**config.mk**
```make
export PLATFORM = ihp-sg13g2
export DESIGN_NAME = sensor_health_monitor
export DESIGN_NICKNAME = d
export VERILOG_FILES = /design/src/rtl/sensor_health_monitor.sv
export SDC_FILE = /design/constraint.sdc
export NUM_CORES = 1
export LEC_CHECK = 0
export CORE_AREA = 18 18 81 84
export CTS_CLUSTER_DIAMETER = 30
export CTS_CLUSTER_SIZE = 5
export DETAILED_ROUTE_END_ITERATION = 16
export DIE_AREA = 0 0 99 102
export DONT_BUFFER_PORTS = 1
export GPL_ROUTABILITY_DRIVEN = 0
export GPL_TIMING_DRIVEN = 0
export PLACE_DENSITY = 0.69
export RECOVER_POWER = 50
export REMOVE_ABC_BUFFERS = 1
export SLEW_MARGIN = 20
export SYNTH_ARGS = -nofsm -noshare
export SYNTH_HDL_FRONTEND = slang
export SYNTH_SLANG_ARGS = --single-unit
```
**constraint.sdc**
```tcl
create_clock -name clk -period 1.2 [get_ports clk]
set_input_delay 0.36 -clock clk [delete_from_list [all_inputs] [get_ports clk]]
set_output_delay 0.36 -clock clk [all_outputs]
set_load 0.1 [all_outputs]
```
**src/rtl/sensor_health_monitor.sv**
```systemverilog
// Sensor health monitor: classifies 3-bit sensor codes and runs a
// HEALTHY/SUSPECT/FAULTED/RECOVERING debounce FSM with a saturating fault counter.
module sensor_health_monitor #(
  parameter int FAULT_THRESH   = 3,
  parameter int RECOVER_THRESH = 4,
  parameter int CNT_W          = 8
) (
  input  logic             clk,
  input  logic             rst,
  input  logic             clear,
  input  logic             sample_valid,
  input  logic [2:0]       sensor,
  output logic             class_valid,
  output logic [1:0]       class_code,
  output logic [1:0]       state,
  output logic             alarm,
  output logic [CNT_W-1:0] fault_count
);

  // Handshake: sample_valid qualifies sensor; there is no ready, every valid
  // sample is consumed on the rising edge where it is presented.
  typedef enum logic [1:0] {
    HEALTHY    = 2'b00,
    SUSPECT    = 2'b01,
    FAULTED    = 2'b10,
    RECOVERING = 2'b11
  } state_t;

  localparam logic [1:0]       CLS_NEUTRAL = 2'b00;
  localparam logic [1:0]       CLS_OK      = 2'b01;
  localparam logic [1:0]       CLS_FAULT   = 2'b10;
  localparam logic [3:0]       F_TH        = 4'(FAULT_THRESH);
  localparam logic [3:0]       R_TH        = 4'(RECOVER_THRESH);
  localparam logic [CNT_W-1:0] CNT_MAX     = '1;

  state_t     state_q, state_d;
  logic [3:0] consec_f_q, consec_f_d, consec_ok_q, consec_ok_d;
  logic [3:0] f_inc, ok_inc;
  logic       is_ok, is_fault;
  logic [1:0] cls;

  // OK outranks the 011 fault pattern, so 111 is OK.
  always_comb begin
    is_ok    = sensor[2];
    is_fault = !sensor[2] && (sensor[1:0] == 2'b11);
    cls      = is_ok ? CLS_OK : (is_fault ? CLS_FAULT : CLS_NEUTRAL);
  end

  assign f_inc  = consec_f_q + 4'd1;
  assign ok_inc = consec_ok_q + 4'd1;

  always_comb begin
    state_d     = state_q;
    consec_f_d  = consec_f_q;
    consec_ok_d = consec_ok_q;
    if (sample_valid) begin
      case (state_q)
        HEALTHY: begin
          if (is_fault) begin
            if (FAULT_THRESH == 1) begin
              state_d     = FAULTED;
              consec_f_d  = 4'd0;
              consec_ok_d = 4'd0;
            end else begin
              state_d    = SUSPECT;
              consec_f_d = 4'd1;
            end
          end
        end
        SUSPECT: begin
          if (is_fault) begin
            if (f_inc >= F_TH) begin
              state_d     = FAULTED;
              consec_f_d  = 4'd0;
              consec_ok_d = 4'd0;
            end else begin
              consec_f_d = f_inc;
            end
          end else if (is_ok) begin
            state_d     = HEALTHY;
            consec_f_d  = 4'd0;
            consec_ok_d = 4'd0;
          end
        end
        FAULTED: begin
          if (is_ok) begin
            if (RECOVER_THRESH == 1) begin
              state_d     = HEALTHY;
              consec_f_d  = 4'd0;
              consec_ok_d = 4'd0;
            end else begin
              state_d     = RECOVERING;
              consec_ok_d = 4'd1;
            end
          end
        end
        RECOVERING: begin
          if (is_ok) begin
            if (ok_inc >= R_TH) begin
              state_d     = HEALTHY;
              consec_f_d  = 4'd0;
              consec_ok_d = 4'd0;
            end else begin
              consec_ok_d = ok_inc;
            end
          end else if (is_fault) begin
            state_d     = FAULTED;
            consec_f_d  = 4'd0;
            consec_ok_d = 4'd0;
          end
        end
        default: begin
          state_d     = HEALTHY;
          consec_f_d  = 4'd0;
          consec_ok_d = 4'd0;
        end
      endcase
    end
  end

  always_ff @(posedge clk or posedge rst) begin
    if (rst) begin
      state_q     <= HEALTHY;
      consec_f_q  <= 4'd0;
      consec_ok_q <= 4'd0;
    end else if (clear) begin
      state_q     <= HEALTHY;
      consec_f_q  <= 4'd0;
      consec_ok_q <= 4'd0;
    end else begin
      state_q     <= state_d;
      consec_f_q  <= consec_f_d;
      consec_ok_q <= consec_ok_d;
    end
  end

  // Classification outputs and the lifetime counter share the FSM's edge.
  always_ff @(posedge clk or posedge rst) begin
    if (rst) begin
      class_valid <= 1'b0;
      class_code  <= CLS_NEUTRAL;
      fault_count <= '0;
    end else if (clear) begin
      class_valid <= 1'b0;
      class_code  <= CLS_NEUTRAL;
      fault_count <= '0;
    end else begin
      class_valid <= sample_valid;
      if (sample_valid) class_code <= cls;
      if (sample_valid && is_fault && (fault_count != CNT_MAX))
        fault_count <= fault_count + 1'b1;
    end
  end

  assign state = state_q;
  assign alarm = state_q[1];

endmodule
```
**ihp-sg13g2_excerpts/config.mk**
```make
# Some lines of ihp-sg13g2/config.mk
# The design's config.mk overrides what is set with ?=.
export DONT_USE_CELLS += \
sg13g2_lgcp_1 \
sg13g2_sighold \
sg13g2_slgcp_1 \
sg13g2_dfrbp_2
export IO_PLACER_V ?= Metal2
export IO_PLACER_H ?= Metal3
export MIN_ROUTING_LAYER    ?= Metal2
export MAX_ROUTING_LAYER    ?= Metal5
```
**ihp-sg13g2_excerpts/tech.lef**
```lef
# Some lines of ihp-sg13g2/lef/sg13g2_tech.lef
LAYER Metal1
  TYPE ROUTING ;
  DIRECTION HORIZONTAL ;
  PITCH 0.42 ;
  WIDTH 0.16 ;
END Metal1
LAYER Metal2
  TYPE ROUTING ;
  DIRECTION VERTICAL ;
  PITCH 0.48 ;
  WIDTH 0.20 ;
END Metal2
LAYER Metal3
  TYPE ROUTING ;
  DIRECTION HORIZONTAL ;
  PITCH 0.42 ;
  WIDTH 0.20 ;
END Metal3
LAYER Metal4
  TYPE ROUTING ;
  DIRECTION VERTICAL ;
  PITCH 0.48 ;
  WIDTH 0.20 ;
END Metal4
LAYER Metal5
  TYPE ROUTING ;
  DIRECTION HORIZONTAL ;
  PITCH 0.42 ;
  WIDTH 0.20 ;
END Metal5
# Some lines of ihp-sg13g2/lef/sg13g2_stdcell.lef
SITE CoreSite
  CLASS CORE ;
  SIZE 0.48 BY 3.78 ;
END CoreSite
```
**ihp-sg13g2_excerpts/setRC.tcl**
```tcl
# Some lines of ihp-sg13g2/setRC.tcl
# Resistance in kohm and capacitance in pF, per um of wire. Final timing uses extracted values instead.
set_layer_rc -layer Metal2 -resistance 2.53519E-03 -capacitance 1.69121E-04
set_layer_rc -layer Metal3 -resistance 1.54329E-03 -capacitance 1.82832E-04
set_layer_rc -layer Metal4 -resistance 6.31424E-04 -capacitance 1.66454E-04
set_layer_rc -layer Metal5 -resistance 6.84051E-04 -capacitance 8.57431E-05
set_wire_rc -signal -resistance 2.07259E-03 -capacitance 1.73072E-04
set_wire_rc -clock -resistance 2.48603E-03 -capacitance 1.44812E-04
```
**ihp-sg13g2_excerpts/cells.lib**
```liberty
/* Excerpt of the cell library that the flow read, with its values unchanged. It holds, for a
   selection of cell families, the type with the most total area after synthesis (run 1). It also
   covers part of the worst setup path after layout (run 1). Delay tables are given for some arcs of
   that path, cut to the rows and columns near its slews and loads. Of an arc's conditions, only
   those that set its delay on the path are kept. Everything else is left out. */
/* ihp-sg13g2/lib/sg13g2_stdcell_typ_1p20V_25C.lib */
library (sg13g2_stdcell_typ_1p20V_25C) {
  delay_model : table_lookup;
  capacitive_load_unit (1,pf);
  leakage_power_unit : "1pW";
  time_unit : "1ns";
  voltage_unit : "1V";
  input_threshold_pct_fall : 50;
  input_threshold_pct_rise : 50;
  nom_temperature : 25;
  nom_voltage : 1.2;
  output_threshold_pct_fall : 50;
  output_threshold_pct_rise : 50;
  slew_lower_threshold_pct_fall : 20;
  slew_lower_threshold_pct_rise : 20;
  slew_upper_threshold_pct_fall : 80;
  slew_upper_threshold_pct_rise : 80;
  operating_conditions (sg13g2_stdcell_typ_1p20V_25C) {
    process : 1;
    temperature : 25;
    voltage : 1.2;
  }
  lu_table_template (TIMING_DELAY_7x7ds1) {
    variable_1 : input_net_transition;
    variable_2 : total_output_net_capacitance;
  }
  cell (sg13g2_a21oi_1) {
    area : 9.072;
    cell_leakage_power : 114.477;
    pin (Y) {
      direction : "output";
      function : "!((A1*A2)+B1)";
    }
    pin (A1) {
      direction : "input";
      capacitance : 0.00301392;
    }
    pin (A2) {
      direction : "input";
      capacitance : 0.00304949;
    }
    pin (B1) {
      direction : "input";
      capacitance : 0.00287829;
    }
  }
  cell (sg13g2_and3_1) {
    area : 12.7008;
    pin (X) {
      direction : "output";
      function : "(A*B*C)";
      timing () {
        related_pin : "C";
        timing_sense : positive_unate;
        timing_type : combinational;
        cell_fall (TIMING_DELAY_7x7ds1) {
          index_1 ("0.0186, 0.0966");
          index_2 ("0.001, 0.0234, 0.039");
          values ( \
            "0.0691248, 0.127808, 0.163167", \
            "0.107598, 0.167, 0.202496" \
          );
        }
      }
    }
    pin (A) {
      direction : "input";
      capacitance : 0.00253572;
    }
    pin (B) {
      direction : "input";
      capacitance : 0.00251441;
    }
    pin (C) {
      direction : "input";
      capacitance : 0.00252248;
    }
  }
  cell (sg13g2_and4_1) {
    area : 14.5152;
    pin (X) {
      direction : "output";
      function : "(A*B*C*D)";
      timing () {
        related_pin : "B";
        timing_sense : positive_unate;
        timing_type : combinational;
        cell_rise (TIMING_DELAY_7x7ds1) {
          index_1 ("0.174, 0.3294, 0.6408");
          index_2 ("0.001, 0.0234, 0.039");
          values ( \
            "0.18056, 0.26552, 0.311143", \
            "0.217087, 0.304998, 0.350972", \
            "0.270831, 0.3647, 0.411112" \
          );
        }
      }
    }
    pin (A) {
      direction : "input";
      capacitance : 0.00236977;
    }
    pin (B) {
      direction : "input";
      capacitance : 0.00249579;
    }
    pin (C) {
      direction : "input";
      capacitance : 0.00249119;
    }
    pin (D) {
      direction : "input";
      capacitance : 0.00249915;
    }
  }
  cell (sg13g2_buf_2) {
    area : 9.072;
    pin (X) {
      direction : "output";
      function : "A";
      timing () {
        related_pin : "A";
        timing_sense : positive_unate;
        timing_type : combinational;
        cell_fall (TIMING_DELAY_7x7ds1) {
          index_1 ("0.0966, 0.174");
          index_2 ("0.001, 0.0468, 0.078");
          values ( \
            "0.0973287, 0.160149, 0.195372", \
            "0.121182, 0.185907, 0.221283" \
          );
        }
      }
    }
    pin (A) {
      direction : "input";
      capacitance : 0.00261926;
    }
  }
  cell (sg13g2_dfrbpq_1) {
    area : 48.9888;
    cell_leakage_power : 510.516;
    pin (Q) {
      direction : "output";
      function : "IQ";
    }
    pin (CLK) {
      direction : "input";
      capacitance : 0.00276968;
    }
    pin (D) {
      direction : "input";
      capacitance : 0.00141962;
    }
    pin (RESET_B) {
      direction : "input";
      capacitance : 0.00508666;
    }
    ff (IQ,IQN) {
      clear : "RESET_B'";
      clocked_on : "CLK";
      next_state : "D";
    }
  }
  cell (sg13g2_dfrbpq_2) {
    area : 50.8032;
    pin (Q) {
      direction : "output";
      function : "IQ";
      timing () {
        related_pin : "CLK";
        timing_sense : non_unate;
        timing_type : rising_edge;
        cell_rise (TIMING_DELAY_7x7ds1) {
          index_1 ("0.0186, 0.0966");
          index_2 ("0.0468, 0.078, 0.1296, 0.216");
          values ( \
            "0.239245, 0.282804, 0.354412, 0.474129", \
            "0.276785, 0.320311, 0.392013, 0.511729" \
          );
        }
      }
    }
    pin (CLK) {
      direction : "input";
      capacitance : 0.00277906;
    }
    pin (D) {
      direction : "input";
      capacitance : 0.00142328;
    }
    pin (RESET_B) {
      direction : "input";
      capacitance : 0.00513072;
    }
    ff (IQ,IQN) {
      clear : "RESET_B'";
      clocked_on : "CLK";
      next_state : "D";
    }
  }
  cell (sg13g2_nand2_1) {
    area : 7.2576;
    cell_leakage_power : 81.2456;
    pin (Y) {
      direction : "output";
      function : "!(A*B)";
    }
    pin (A) {
      direction : "input";
      capacitance : 0.00288593;
    }
    pin (B) {
      direction : "input";
      capacitance : 0.00297812;
    }
  }
  cell (sg13g2_nand4_1) {
    area : 10.8864;
    pin (Y) {
      direction : "output";
      function : "!(A*B*C*D)";
      timing () {
        related_pin : "D";
        timing_sense : negative_unate;
        timing_type : combinational;
        cell_fall (TIMING_DELAY_7x7ds1) {
          index_1 ("0.0186, 0.0966, 0.174");
          index_2 ("0.001, 0.0234");
          values ( \
            "0.0829563, 0.26089", \
            "0.108794, 0.289985", \
            "0.1265, 0.313436" \
          );
        }
      }
    }
    pin (A) {
      direction : "input";
      capacitance : 0.00287103;
    }
    pin (B) {
      direction : "input";
      capacitance : 0.00301034;
    }
    pin (C) {
      direction : "input";
      capacitance : 0.00302907;
    }
    pin (D) {
      direction : "input";
      capacitance : 0.00299934;
    }
  }
  cell (sg13g2_nor2_1) {
    area : 7.2576;
    pin (Y) {
      direction : "output";
      function : "!(A+B)";
      timing () {
        related_pin : "B";
        timing_sense : negative_unate;
        timing_type : combinational;
        cell_rise (TIMING_DELAY_7x7ds1) {
          index_1 ("0.0186, 0.0966, 0.174");
          index_2 ("0.001, 0.0234");
          values ( \
            "0.0354437, 0.167884", \
            "0.0583183, 0.203188", \
            "0.0706742, 0.236449" \
          );
        }
      }
    }
    pin (A) {
      direction : "input";
      capacitance : 0.00304068;
    }
    pin (B) {
      direction : "input";
      capacitance : 0.00291906;
    }
  }
  cell (sg13g2_o21ai_1) {
    area : 9.072;
    cell_leakage_power : 126.64;
    pin (Y) {
      direction : "output";
      function : "!((A1+A2)*B1)";
    }
    pin (A1) {
      direction : "input";
      capacitance : 0.00337155;
    }
    pin (A2) {
      direction : "input";
      capacitance : 0.0033406;
    }
    pin (B1) {
      direction : "input";
      capacitance : 0.00320963;
    }
  }
  cell (sg13g2_xnor2_1) {
    area : 14.5152;
    pin (Y) {
      direction : "output";
      function : "!(A^B)";
      timing () {
        related_pin : "B";
        timing_sense : positive_unate;
        timing_type : combinational;
        when : "A";
        cell_fall (TIMING_DELAY_7x7ds1) {
          index_1 ("0.0186, 0.0966, 0.174");
          index_2 ("0.001, 0.0234, 0.039");
          values ( \
            "0.0719399, 0.16319, 0.226812", \
            "0.103958, 0.197621, 0.261463", \
            "0.124748, 0.219568, 0.283388" \
          );
        }
      }
    }
    pin (A) {
      direction : "input";
      capacitance : 0.00562179;
    }
    pin (B) {
      direction : "input";
      capacitance : 0.00508831;
    }
  }
}
```
# Yosys cells after proc, flatten, opt, wreduce, memory -nomap -nowiden

Cells that the tools add are included.
W data, S select, Z words.

Output and inout port bits: 14
Input port bits: 7
Flip-flop bits (word level): 21
Logic and storage cells: 70

$add $sub $neg: 3
Muxes and demuxes: 36
Order comparisons: 2
Eq/ne operators: 11
Reduce and logical (&&, ||, !) cells: 12

Operators with widths:

| cell                  | count |
|---|---|
| $mux W4               | 16 |
| $mux W2               | 14 |
| $pmux W4 S3           | 2 |
| $mux W8               | 2 |
| $ne A4 B4 Y1 const B  | 4 |
| $reduce_and A6 Y1     | 2 |
| $add A4 B1 Y4 const B | 2 |
| $add A8 B1 Y8 const B | 1 |
| $ne A8 B8 Y1 const B  | 1 |
| $pmux W2 S4           | 1 |
| $reduce_bool A4 Y1    | 2 |
| $reduce_and A7 Y1     | 1 |
| $eq A2 B2 Y1 const B  | 3 |
| $ne A3 B3 Y1 const B  | 2 |
| $ge A4 B2 Y1 const B  | 1 |
| $ge A4 B3 Y1 const B  | 1 |
| $reduce_bool A2 Y1    | 2 |
| $logic_and A1 B1 Y1   | 3 |
| $eq A2 B1 Y1 const B  | 1 |
| $logic_not A2 Y1      | 1 |
| $logic_not A1 Y1      | 1 |
| $mux W1               | 1 |

# Logic depth before layout (Yosys ltp)

Gate-level depths: netlist (run 1).

Word-level depth: 7
Depth in mapped cells: 6
Gate-level depth less buffers: 5

# Worst setup path after synthesis (run 1)

OpenSTA, ideal clock, no wires.

Path type: flip-flop to flip-flop
Start point: reg fault_count[0]
End point: reg fault_count[1]
Library setup time: 124 ps
Required time: 1,076 ps
Buffers on the path: 0
Arrival: 1,212 ps
Path slack: -136 ps
Stages on the path, launching flop included: 6
Period minus slack after synthesis: 1,336 ps
Cells stage by stage: dfrbpq_1 and4_1 nand4_1 and3_1 xnor2_1 nor2_1

Word-level cells in the longest chain between the ends: 3
Elaborated cells between the ends (all ways): 6
Classes of those cells: 1 x add/sub; 1 x eq/ne; 2 x mux; 2 x reduce/logical

Ends and longest elaborated chain:

| item                                           | line     | source |
|---|---|---|
| start, declared                                | 17       | `output logic [CNT_W-1:0] fault_count` |
| start signal, assigned                         | 151      | `fault_count <= fault_count + 1'b1;` |
| $add A8 B1 Y8 or $ne A8 B8 Y1 (tied branches)  | 151, 150 |  |
| $mux W8 or $logic_and A1 B1 Y1 (tied branches) | 150      | `if (sample_valid && is_fault && (fault_count != CNT_MAX))` |
| $mux W8 or $reduce_bool A2 Y1 (tied branches)  | n/a      |  |

Parallel ways exist; a longest one is shown, timed or not. The select of a mux whose other input is x is not followed.
A chain may end at the register's enable or synchronous reset.

# Final worst setup path (run 1)

Start point: reg fault_count[1]
End point: reg fault_count[1]

Same word-level chain as after synthesis.

# The excerpt's cells in the synthesized netlist (run 1)

Instances and area:

| cell             | count | total area (µm²) |
|---|---|---|
| dfrbpq_1         | 17    | 832.8 |
| nand2_1          | 15    | 108.9 |
| a21oi_1          | 11    | 99.8 |
| nand4_1          | 7     | 76.2 |
| o21ai_1          | 8     | 72.6 |
| nor2_1           | 9     | 65.3 |
| and4_1           | 3     | 43.5 |
| xnor2_1          | 1     | 14.5 |
| and3_1           | 1     | 12.7 |
| other types (16) | 37    | 368.3 |
| total            | 109   | 1,694.6 |

# Cell delays on the worst setup path of the routed design (run 1)

With extracted wires. A load is pins plus wire; the timer also models wire resistance, so a delay can differ from the table's value at that load.

Path type: flip-flop to flip-flop
Launch clock arrival: 0.1841 ns

Arcs:

| cell     | timing arc | transitions  | wire delay to the input (ns) | input transition (ns) | load (pF) | cell delay (ns) |
|---|---|---|---|---|---|---|
| dfrbpq_2 | CLK -> Q   | rise -> rise | 0.0000                       | 0.0503                | 0.1226    | 0.3587 |
| and4_1   | B -> X     | rise -> rise | 0.0010                       | 0.2533                | 0.0112    | 0.2384 |
| nand4_1  | D -> Y     | rise -> fall | 0.0001                       | 0.0723                | 0.0068    | 0.1472 |
| buf_2    | A -> X     | fall -> fall | 0.0001                       | 0.1616                | 0.0115    | 0.1321 |
| and3_1   | C -> X     | fall -> fall | 0.0001                       | 0.0348                | 0.0090    | 0.0981 |
| xnor2_1  | B -> Y     | fall -> fall | 0.0000                       | 0.0423                | 0.0047    | 0.0967 |
| nor2_1   | B -> Y     | fall -> rise | 0.0000                       | 0.0704                | 0.0017    | 0.0552 |

Arrival: 1.3118 ns
Required time: 1.2683 ns
Path slack: -0.0435 ns

==> metrics.cfg, run 1 <==
[floorplanning]
dieArea_um2=10100
fp.dieH_um=102
core_um2=4010
initial_core_util=0.4226
ioPinCount=21
die_w_um=99
n_tap_cell=0
std_cell_rows=17

[drt]
post_drt_wl_per_cell_um=26.16
route.detailed.drc=0
drt_iter0_markers=93
viasPerCell=6.500
num_vias=832
dr.pass1.iters=4
drt-total-wl_mm=3.348
ant_nets=0

[clock_network]
clock-sinks=17
clock_latency_ps=190
clk_pin_slew_ps=60
h-tree-depth=2
cts_tree=built
cts_buffer_depth=2
root_buffer=buf_2
cts_made_buffers=5
cts_hold_buf=0

[timing]
setup_violations=4
drv_fanout=0
max_clock_freq_mhz=804.2
period_needed_ps=1243
fin_crit_sh=1.036
relSlewSlack=0.8085
fin_ws_ps=-43.49
rsz0062_at_grt=yes
tightest_slew_ps=480.1
hold_viol=0
slew_viol_final=0
finClkSkew_ps=8.140

[worst_setup_path]
required_ps=1270
critPathArrivalTime_ps=1310
r2r_cells=6
cp_max_fo=5
end_kind=flip-flop
crit_path_end=fault_count[1]$_DFFE_PP0P_
cp-startpoint=fault_count[1]$_DFFE_PP0P_
crit_type=reg -> reg
r2r-end=fault_count[1]$_DFFE_PP0P_
reg2reg_from=fault_count[1]$_DFFE_PP0P_
r2r_setup_slack_ps=-40
startpoint_type=flip-flop

[grt]
grt_start_max_net_pins=20
antenna_found_initial=0
grt_pass1_vias=813
grt.total_usage=0.04839
grt_first_pass_wirelength_mm=5.234
grt-ovfl-total=0

[yosys]
yosysWarningCount=1
syn_inst=109
ys_top_cells_by_area=dfrbpq_1, nand2_1, a21oi_1
yosysSeqAreaShare=0.4914
synth_top_cell_area_share=0.4914
ys_seq_elements=17
syn_avg_cell_area_um2=15.55
synthFlopType=dfrbpq_1
syn_area_um2=1695
synth_area_leader_cell=dfrbpq_1
ys_types=25

[finish]
finish.net_count=134
area_growth_pct=12.42
design_area_um2=1905
diodes=0
layout-drive-gt1-share=0.2266

[run_status]
violations=setup timing
status=finished with violations

[placed_design]
placedInstanceArea_um2=1680
placement.io_buffers=0
dp_hpwl_mm=2.257
pre_cts_slack_ps=-558.3

[worst_hold_path]
hp-class=in -> reg
hold_depth=1

[power]
powerDensity_nw_per_um2=585.7
peakVddDrop_uv=2528
leakagePower_nw=138.8

[job]
cap_violations=0

## cells in the mapped netlist, types with 3 or more instances
library cell and number:
and2_1 3, dfrbpq_1 17, and4_1 3, nor2b_1 3, nand3_1 3, nor3_1 4
nand4_1 7, nand2_1 15, nor2_1 9, inv_1 7, nand2b_1 4, a21oi_1 11
o21ai_1 8
## how the worst min path moves through the flow
stage | from | end | slack [ps]
CTS | clear | fault_count[7]$_DFFE_PP0P_ | 220
floorplan | consec_ok_q[1]$_DFFE_PP0P_ | consec_ok_q[1]$_DFFE_PP0P_ | 270
global route | clear | fault_count[7]$_DFFE_PP0P_ | 200
global placement | consec_ok_q[1]$_DFFE_PP0P_ | consec_ok_q[1]$_DFFE_PP0P_ | 290
finish | clear | fault_count[7]$_DFFE_PP0P_ | 220
detailed placement | consec_ok_q[1]$_DFFE_PP0P_ | consec_ok_q[1]$_DFFE_PP0P_ | 300
## critical path: stages, from the launching register on
cell and delay, ps:
dfrbpq_2 360, and4_1 240, nand4_1 150, buf_2 130, and3_1 100, xnor2_1 100
nor2_1 60
## cell type report
| class | instances | area [um^2] |
|---|---|---|
| inverter | 7 | 39.92 |
| clock buffer | 5 | 45.36 |
| multi-input combinational | 82 | 829.2 |
| sequential | 17 | 849.1 |
| clock inverter | 3 | 16.33 |
| fill | 244 | 2105 |
| timing repair buffer | 14 | 125.2 |
## sequential cells by signal, summed over array words and instances (netlist names)
name         cells
state            2
consec_ok_q      2
class_code       2
fault_count      8
class_valid      1
consec_f_q       2
## power by group
part	switching, W	total [W]	internal, W
Clock	0.000129	0.000219	0.0000901
Sequential	0.0000424	0.000825	0.000783
Combinational	0.0000414	0.0000711	0.0000297
Total	0.000213	0.00112	0.000903
## kinds of logic (layout without fill, tap and decap cells)
group,count (synthesis),in the layout,synth area share
flops,17,17,0.4914
mux,2,2,0.02141
compound gates,20,20,0.1092
buf+inv,10,29,0.03961
simple gates,57,57,0.3126
xor+xnor,3,3,0.02570
## layout by cell type (no fill, tap or decap), types with 2 or more instances in the layout
master,count
nand2_1,14
a21oi_1,10
inv_1,9
nor2_1,9
buf_2,9
buf_1,9
dfrbpq_2,9
o21ai_1,8
dfrbpq_1,8
nand4_1,7
nand2b_1,4
and4_1,3
nor3_1,3
and2_1,3
nand3_1,3
nor2b_2,2
nor4_2,2
mux2_1,2
xor2_1,2
## routing by layer
metal   GRT usage  vias to the layer above  wire length (um)
Metal1          -                      427                 -
Metal2     0.1274                      373              1843
Metal3    0.07172                       30              1413
Metal4          0                        2                89
Metal5          0                        -                 1
## timing repair
action                                  4_1_cts  5_1_grt
pin swaps                                     4        7
hold endpoints to repair                      0        0
resized for setup                            10        9
endpoints found under the setup margin       15       12
setup buffers                                 6        6
## metrics by stage
| stage | setup TNS, ps | util | hold WS [ps] | power (W) | std cells |
|---|---|---|---|---|---|
| after floorplan | -2099 | - | 270.0 | 0.0008795 | 106 |
| after global placement | -3985 | 0.4154 | 290.8 | 0.0008931 | 106 |
| after detailed placement | -4104 | 0.4190 | 295.3 | 0.0008955 | 108 |
| after global routing | -719.1 | 0.4751 | 199.6 | 0.001157 | 128 |
| after CTS | -12.22 | 0.4529 | 219.0 | 0.001118 | 122 |
| final | -56.79 | 0.4751 | 220.5 | 0.001116 | 128 |
Note: power is estimated with default switching activity, not from simulation.
==> inputs of run 2 (changes only) <==
--- a/config.mk
+++ b/config.mk
@@ -11,12 +11,11 @@
 export DETAILED_ROUTE_END_ITERATION = 16
 export DIE_AREA = 0 0 99 102
 export DONT_BUFFER_PORTS = 1
-export GPL_ROUTABILITY_DRIVEN = 0
 export GPL_TIMING_DRIVEN = 0
 export PLACE_DENSITY = 0.69
 export RECOVER_POWER = 50
 export REMOVE_ABC_BUFFERS = 1
-export SLEW_MARGIN = 20
+export SKIP_CTS_REPAIR_TIMING = 1
 export SYNTH_ARGS = -nofsm -noshare
 export SYNTH_HDL_FRONTEND = slang
 export SYNTH_SLANG_ARGS = --single-unit
==> metrics.cfg, run 2 (same netlist as run 1, synthesis figures left out) <==
[clock_network]
cts_made_buffers=5  ; unchanged
cts_buffer_depth=2  ; unchanged
cts_tree=built
clock_latency_ps=190  ; about the same
clk_pin_slew_ps=60  ; about the same
h-tree-depth=2  ; unchanged
root_buffer=buf_2
clock-sinks=17  ; unchanged

[floorplanning]
initial_core_util=0.4226  ; unchanged
die_w_um=99  ; unchanged
core_um2=4010  ; unchanged
ioPinCount=21  ; unchanged
std_cell_rows=17  ; unchanged
fp.dieH_um=102  ; unchanged
dieArea_um2=10100  ; unchanged
n_tap_cell=0  ; unchanged

[drt]
viasPerCell=6.457  ; -0.66%
wl_metal4_um=79  ; -11%
wl_metal3_mm=1.426  ; +0.92%
wl_metal2_mm=1.930  ; +4.7%
drt-total-wl_mm=3.437  ; +2.7%
ant_nets=0  ; unchanged
post_drt_wl_per_cell_um=26.64  ; +1.9%
dr.pass1.iters=4  ; unchanged
route.detailed.drc=0  ; unchanged
num_vias=833  ; +0.12%
drt_iter0_markers=82  ; -12%

[worst_setup_path]
reg2reg_from=fault_count[2]$_DFFE_PP0P_
cp_max_fo=4  ; -1
startpoint_type=flip-flop
crit_path_cell_trace=and4_2, nand4_1, buf_2, and3_1, xnor2_1, nor2_1
required_ps=1270  ; about the same
r2r_setup_slack_ps=-40  ; about the same
slowest_stage=dfrbpq_2
r2r-end=fault_count[1]$_DFFE_PP0P_
critPathArrivalTime_ps=1310  ; about the same
cpPeakStageDelay_ps=360  ; about the same
crit_type=reg -> reg
end_kind=flip-flop
r2r_cells=6  ; unchanged

[power]
leakagePower_nw=135.6  ; -2.3%
peakVddDrop_uv=2209  ; -13%
total_power_w=0.001120  ; +0.35%
powerDensity_nw_per_um2=586.0  ; about the same

[finish]
fill_cells=253  ; +3.7%
top_register=fault_count
final_cell_mix=nand2_1, buf_1, nor2_1, a21oi_1
finish.net_count=135  ; +0.75%
multiInputGateArea_um2=831.0  ; +0.22%
largest_reg_flops=8  ; unchanged
regArea_um2=849.1  ; unchanged
layout-drive-gt1-share=0.2171  ; -0.009508
final_common_cell=nand2_1
diodes=0  ; unchanged
area_growth_pct=12.74

[worst_hold_path]
min_to=fault_count[7]$_DFFE_PP0P_
min_from=clear
hold_depth=1  ; unchanged
hp-class=in -> reg

[placed_design]
placement.io_buffers=0  ; unchanged
place_congestion=0.4628
dp_hpwl_mm=2.257  ; unchanged

[timing]
fin_crit_sh=1.037  ; about the same
relSlewSlack=0.8088  ; about the same
rsz0062_at_grt=yes
tightest_slew_ps=479.5  ; -0.5925 ps
period_needed_ps=1244  ; +0.5043 ps
max_clock_freq_mhz=803.9  ; about the same
setup_violations=5  ; +1
hold_viol=0  ; unchanged
drv_fanout=0  ; unchanged
slew_viol_final=0  ; unchanged
fin_ws_ps=-43.99  ; -0.5043 ps
finClkSkew_ps=7.784  ; -0.3562 ps
whs_ps=220.3  ; -0.1550 ps

[grt]
grt-ovfl-total=0  ; unchanged
antenna_found_initial=0  ; unchanged
grt.total_usage=0.04693  ; -0.001460
grt_pass1_vias=782  ; -3.8%
grt_first_pass_wirelength_mm=5.054  ; -3.4%
grt_start_max_net_pins=20  ; unchanged

[run_status]
violations=setup timing
status=finished with violations

[job]
cap_violations=0  ; unchanged

[run 2: cell count changes in the layout (fill, tap and decap cells not counted)]
cell	change
and4_2	+1
nand2_2	+1
buf_1	+3
nand2_1	-1
and4_1	-1
nor2_2	-1
nor2_1	+1
buf_2	-2
[run 2: routing by layer]
metal	vias up	GRT usage	share of wire
Metal2	389	0.1218	0.56
Metal3	15	0.07098	0.41
Metal4	0	0	0.023
Metal1	429	-	-
Metal5	-	0	0
[run 2: worst max path at each step]
stage / from / endpoint / slack (ps)
floorplan: state[1]$_DFFE_PP0P_ / consec_f_q[1]$_DFFE_PP0P_ / -340
global placement: state[1]$_DFFE_PP0P_ / consec_f_q[1]$_DFFE_PP0P_ / -580
detailed placement: state[1]$_DFFE_PP0P_ / consec_f_q[1]$_DFFE_PP0P_ / -560
CTS: state[1]$_DFFE_PP0P_ / consec_f_q[1]$_DFFE_PP0P_ / -570
global route: state[0]$_DFFE_PP0P_ / state[1]$_DFFE_PP0P_ / -130
finish: fault_count[2]$_DFFE_PP0P_ / fault_count[1]$_DFFE_PP0P_ / -40
[run 2: worst max-delay path: cells and delay by family (launching register included)]
family	cells	cell delay [ps]
and+or+nand+nor	4	540
DFF	1	360
buffers and inverters	1	130
xor gates and xnor gates	1	100
[run 2: report_power, final]
group | switching (W) | total [W] | internal, W
clock | 0.000130 | 0.000220 | 0.0000902
combinational | 0.0000427 | 0.0000740 | 0.0000313
sequential | 0.0000428 | 0.000826 | 0.000783
[run 2: area by class of cell]
class                   count  share of cell area
clock buffers               5             0.02374
clock inverters             3            0.008547
inverters                   7             0.02089
multi-input cells          82              0.4349
flip-flops and latches     17              0.4444
repair buffers             15             0.06743
[run 2: per-stage QoR]
stage	instances	TNS [ps]	utilization	setup WS [ps]	cell area, um^2
final	129	-73.57	0.4765	-43.99	1911
after global routing	129	-784.1	0.4765	-133.0	1911
after CTS	116	-4782	0.4344	-572.9	1742
after detailed placement	108	-4104	0.4190	-558.3	1680
after global placement	106	-3985	0.4154	-575.3	1666
after floorplan	106	-2099	-	-342.7	1666
==> inputs of run 3 (changes only) <==
--- a/config.mk
+++ b/config.mk
@@ -15,7 +15,9 @@
 export PLACE_DENSITY = 0.69
 export RECOVER_POWER = 50
 export REMOVE_ABC_BUFFERS = 1
+export SETUP_SLACK_MARGIN = 0.15
 export SKIP_CTS_REPAIR_TIMING = 1
+export SKIP_LAST_GASP = 1
 export SYNTH_ARGS = -nofsm -noshare
 export SYNTH_HDL_FRONTEND = slang
 export SYNTH_SLANG_ARGS = --single-unit
==> metrics.cfg, run 3 (same netlist as run 1, synthesis figures left out) <==
[run_status]
status=finished with violations
violations=setup timing

[finish]
final_common_cell=buf_1
layout-drive-gt1-share=0.2612  ; +0.04414
diodes=0  ; unchanged
top_register=fault_count
area_growth_pct=17.34
fill_cells=248  ; -2.0%
finish.net_count=140  ; +3.7%
design_area_um2=1989  ; +4.1%
multiInputGateArea_um2=849.1  ; +2.2%
stdcell_count=134  ; +3.9%
regArea_um2=851.0  ; +0.21%
utilization=0.4959  ; +0.01946
largest_reg_flops=8  ; unchanged
final_cell_mix=buf_1, nand2_1, dfrbpq_2

[timing]
max_clock_freq_mhz=804.4  ; about the same
setup_violations=3  ; -2
tightest_slew_ps=476.5  ; -3.025 ps
drv_fanout=0  ; unchanged
hold_viol=0  ; unchanged
slew_viol_final=0  ; unchanged
relSlewSlack=0.8100  ; +0.001206
period_needed_ps=1243  ; -0.7807 ps
finClkSkew_ps=9.939  ; +2.156 ps
fin_crit_sh=1.036  ; about the same
rsz0062_at_grt=yes
fin_ws_ps=-43.21  ; +0.7807 ps

[floorplanning]
core_um2=4010  ; unchanged
ioPinCount=21  ; unchanged
die_w_um=99  ; unchanged
initial_core_util=0.4226  ; unchanged
std_cell_rows=17  ; unchanged
n_tap_cell=0  ; unchanged
dieArea_um2=10100  ; unchanged
fp.dieH_um=102  ; unchanged

[placed_design]
place_congestion=0.4628  ; unchanged
dp_hpwl_mm=2.257  ; unchanged
dp_cells=108  ; unchanged
placement.io_buffers=0  ; unchanged
placedInstanceArea_um2=1680  ; unchanged

[grt]
grt.total_usage=0.04693  ; unchanged
antenna_found_initial=0  ; unchanged
grt_start_max_net_pins=20  ; unchanged
grt-ovfl-total=0  ; unchanged
grt_first_pass_wirelength_mm=5.054  ; unchanged
grt_pass1_vias=782  ; unchanged

[worst_setup_path]
required_ps=1270  ; about the same
end_kind=flip-flop
cp-startpoint=fault_count[1]$_DFFE_PP0P_
reg2reg_from=fault_count[1]$_DFFE_PP0P_
slowest_stage=dfrbpq_2
startpoint_type=flip-flop
critPathArrivalTime_ps=1310  ; about the same
cpPeakStageDelay_ps=360  ; about the same
crit_path_cell_trace=and4_2, nand4_1, buf_2, and3_1, xnor2_1, nor2_1
path_buf_inv=1  ; unchanged
crit_type=reg -> reg
cp_max_fo=5  ; +1
critPathTopFamily=simple AND/OR/NAND/NOR gates

[clock_network]
cts_buffer_depth=2  ; unchanged
cts_made_buffers=5  ; unchanged
cts_tree=built
clk_pin_slew_ps=60  ; about the same
clock-sinks=17  ; unchanged
clock_latency_ps=190  ; about the same
root_buffer=buf_2
h-tree-depth=2  ; unchanged

[drt]
viasPerCell=6.328  ; -2.0%
route.detailed.drc=0  ; unchanged
num_vias=848  ; +1.8%
drt-total-wl_mm=3.523  ; +2.5%
wl_metal3_mm=1.410  ; -1.1%
ant_nets=0  ; unchanged
wl_metal4_um=125  ; +58%
drt_iter0_markers=90  ; +9.8%
dr.pass1.iters=4  ; unchanged
wl_metal2_mm=1.974  ; +2.3%
post_drt_wl_per_cell_um=26.29  ; -1.3%

[worst_hold_path]
hp-class=in -> reg
min_from=clear

[power]
powerDensity_nw_per_um2=566.9  ; -3.3%
leakagePower_nw=132.7  ; -2.2%
peakVddDrop_uv=5333  ; +140%

[job]
cap_violations=0  ; unchanged

-- run 3: cell types whose count changed in the layout (fill, tap and decap cells not counted) --
cell      previous run  this run
a21oi_1             10         8
a21oi_2              1         3
buf_1               12        15
buf_2                7         8
buf_8                1         2
dfrbpq_1             8         7
dfrbpq_2             9        10
inv_2                1         0
inv_4                0         1
nor2_1              10         8
nor2_2               0         2
-- run 3: metal layers --
layer   vias up  global-route usage  share of wire
Metal5        -                   0         0.0034
Metal2      371              0.1218           0.56
Metal1      440                   -              -
Metal4        2                   0          0.035
Metal3       35             0.07098           0.40
-- run 3: through the flow --
step / setup WS [ps] / hold WS (ps) / power [W] / TNS, ps
after floorplan: -342.7 / 270.0 / 0.0008795 / -2099
after global placement: -575.3 / 290.8 / 0.0008931 / -3985
after detailed placement: -558.3 / 295.3 / 0.0008955 / -4104
after CTS: -572.9 / 218.7 / 0.001112 / -4782
after global routing: -139.9 / 191.9 / 0.001167 / -627.3
final: -43.21 / 210.3 / 0.001127 / -58.48
-- run 3: final cells by class --
type	instances	share of cell area
Clock buffer	5	0.02281
Clock inverter	3	0.008212
Inverter	7	0.02190
Multi-Input combinational cell	82	0.4270
Sequential cell	17	0.4279
Timing Repair Buffer	20	0.09215
-- run 3: worst reg2reg max path, delay by kind of cell (launching register included) --
family / cells / stage delay, ps
buffers and inverters: 1 / 120
DFF: 1 / 360
and+or+nand+nor: 4 / 550
xor gates and xnor gates: 1 / 100
-- run 3: power by group --
part            total, W  switching (W)  internal, W
clock           0.000221       0.000131    0.0000902
sequential      0.000827      0.0000437     0.000783
combinational  0.0000796      0.0000458    0.0000337
total            0.00113       0.000220     0.000907
-- run 3: path summary, 6_finish.rpt --
check,end,slack (ps),depth (start not counted)
max,fault_count[1]$_DFFE_PP0P_,-40,6
min,fault_count[7]$_DFFE_PP0P_,210,1
max reg2reg,fault_count[1]$_DFFE_PP0P_,-40,6
max in group asynchronous,consec_f_q[0]$_DFFE_PP0P_,270,3
min reg2reg,consec_ok_q[1]$_DFFE_PP0P_,310,2
min in group asynchronous,fault_count[2]$_DFFE_PP0P_,370,1
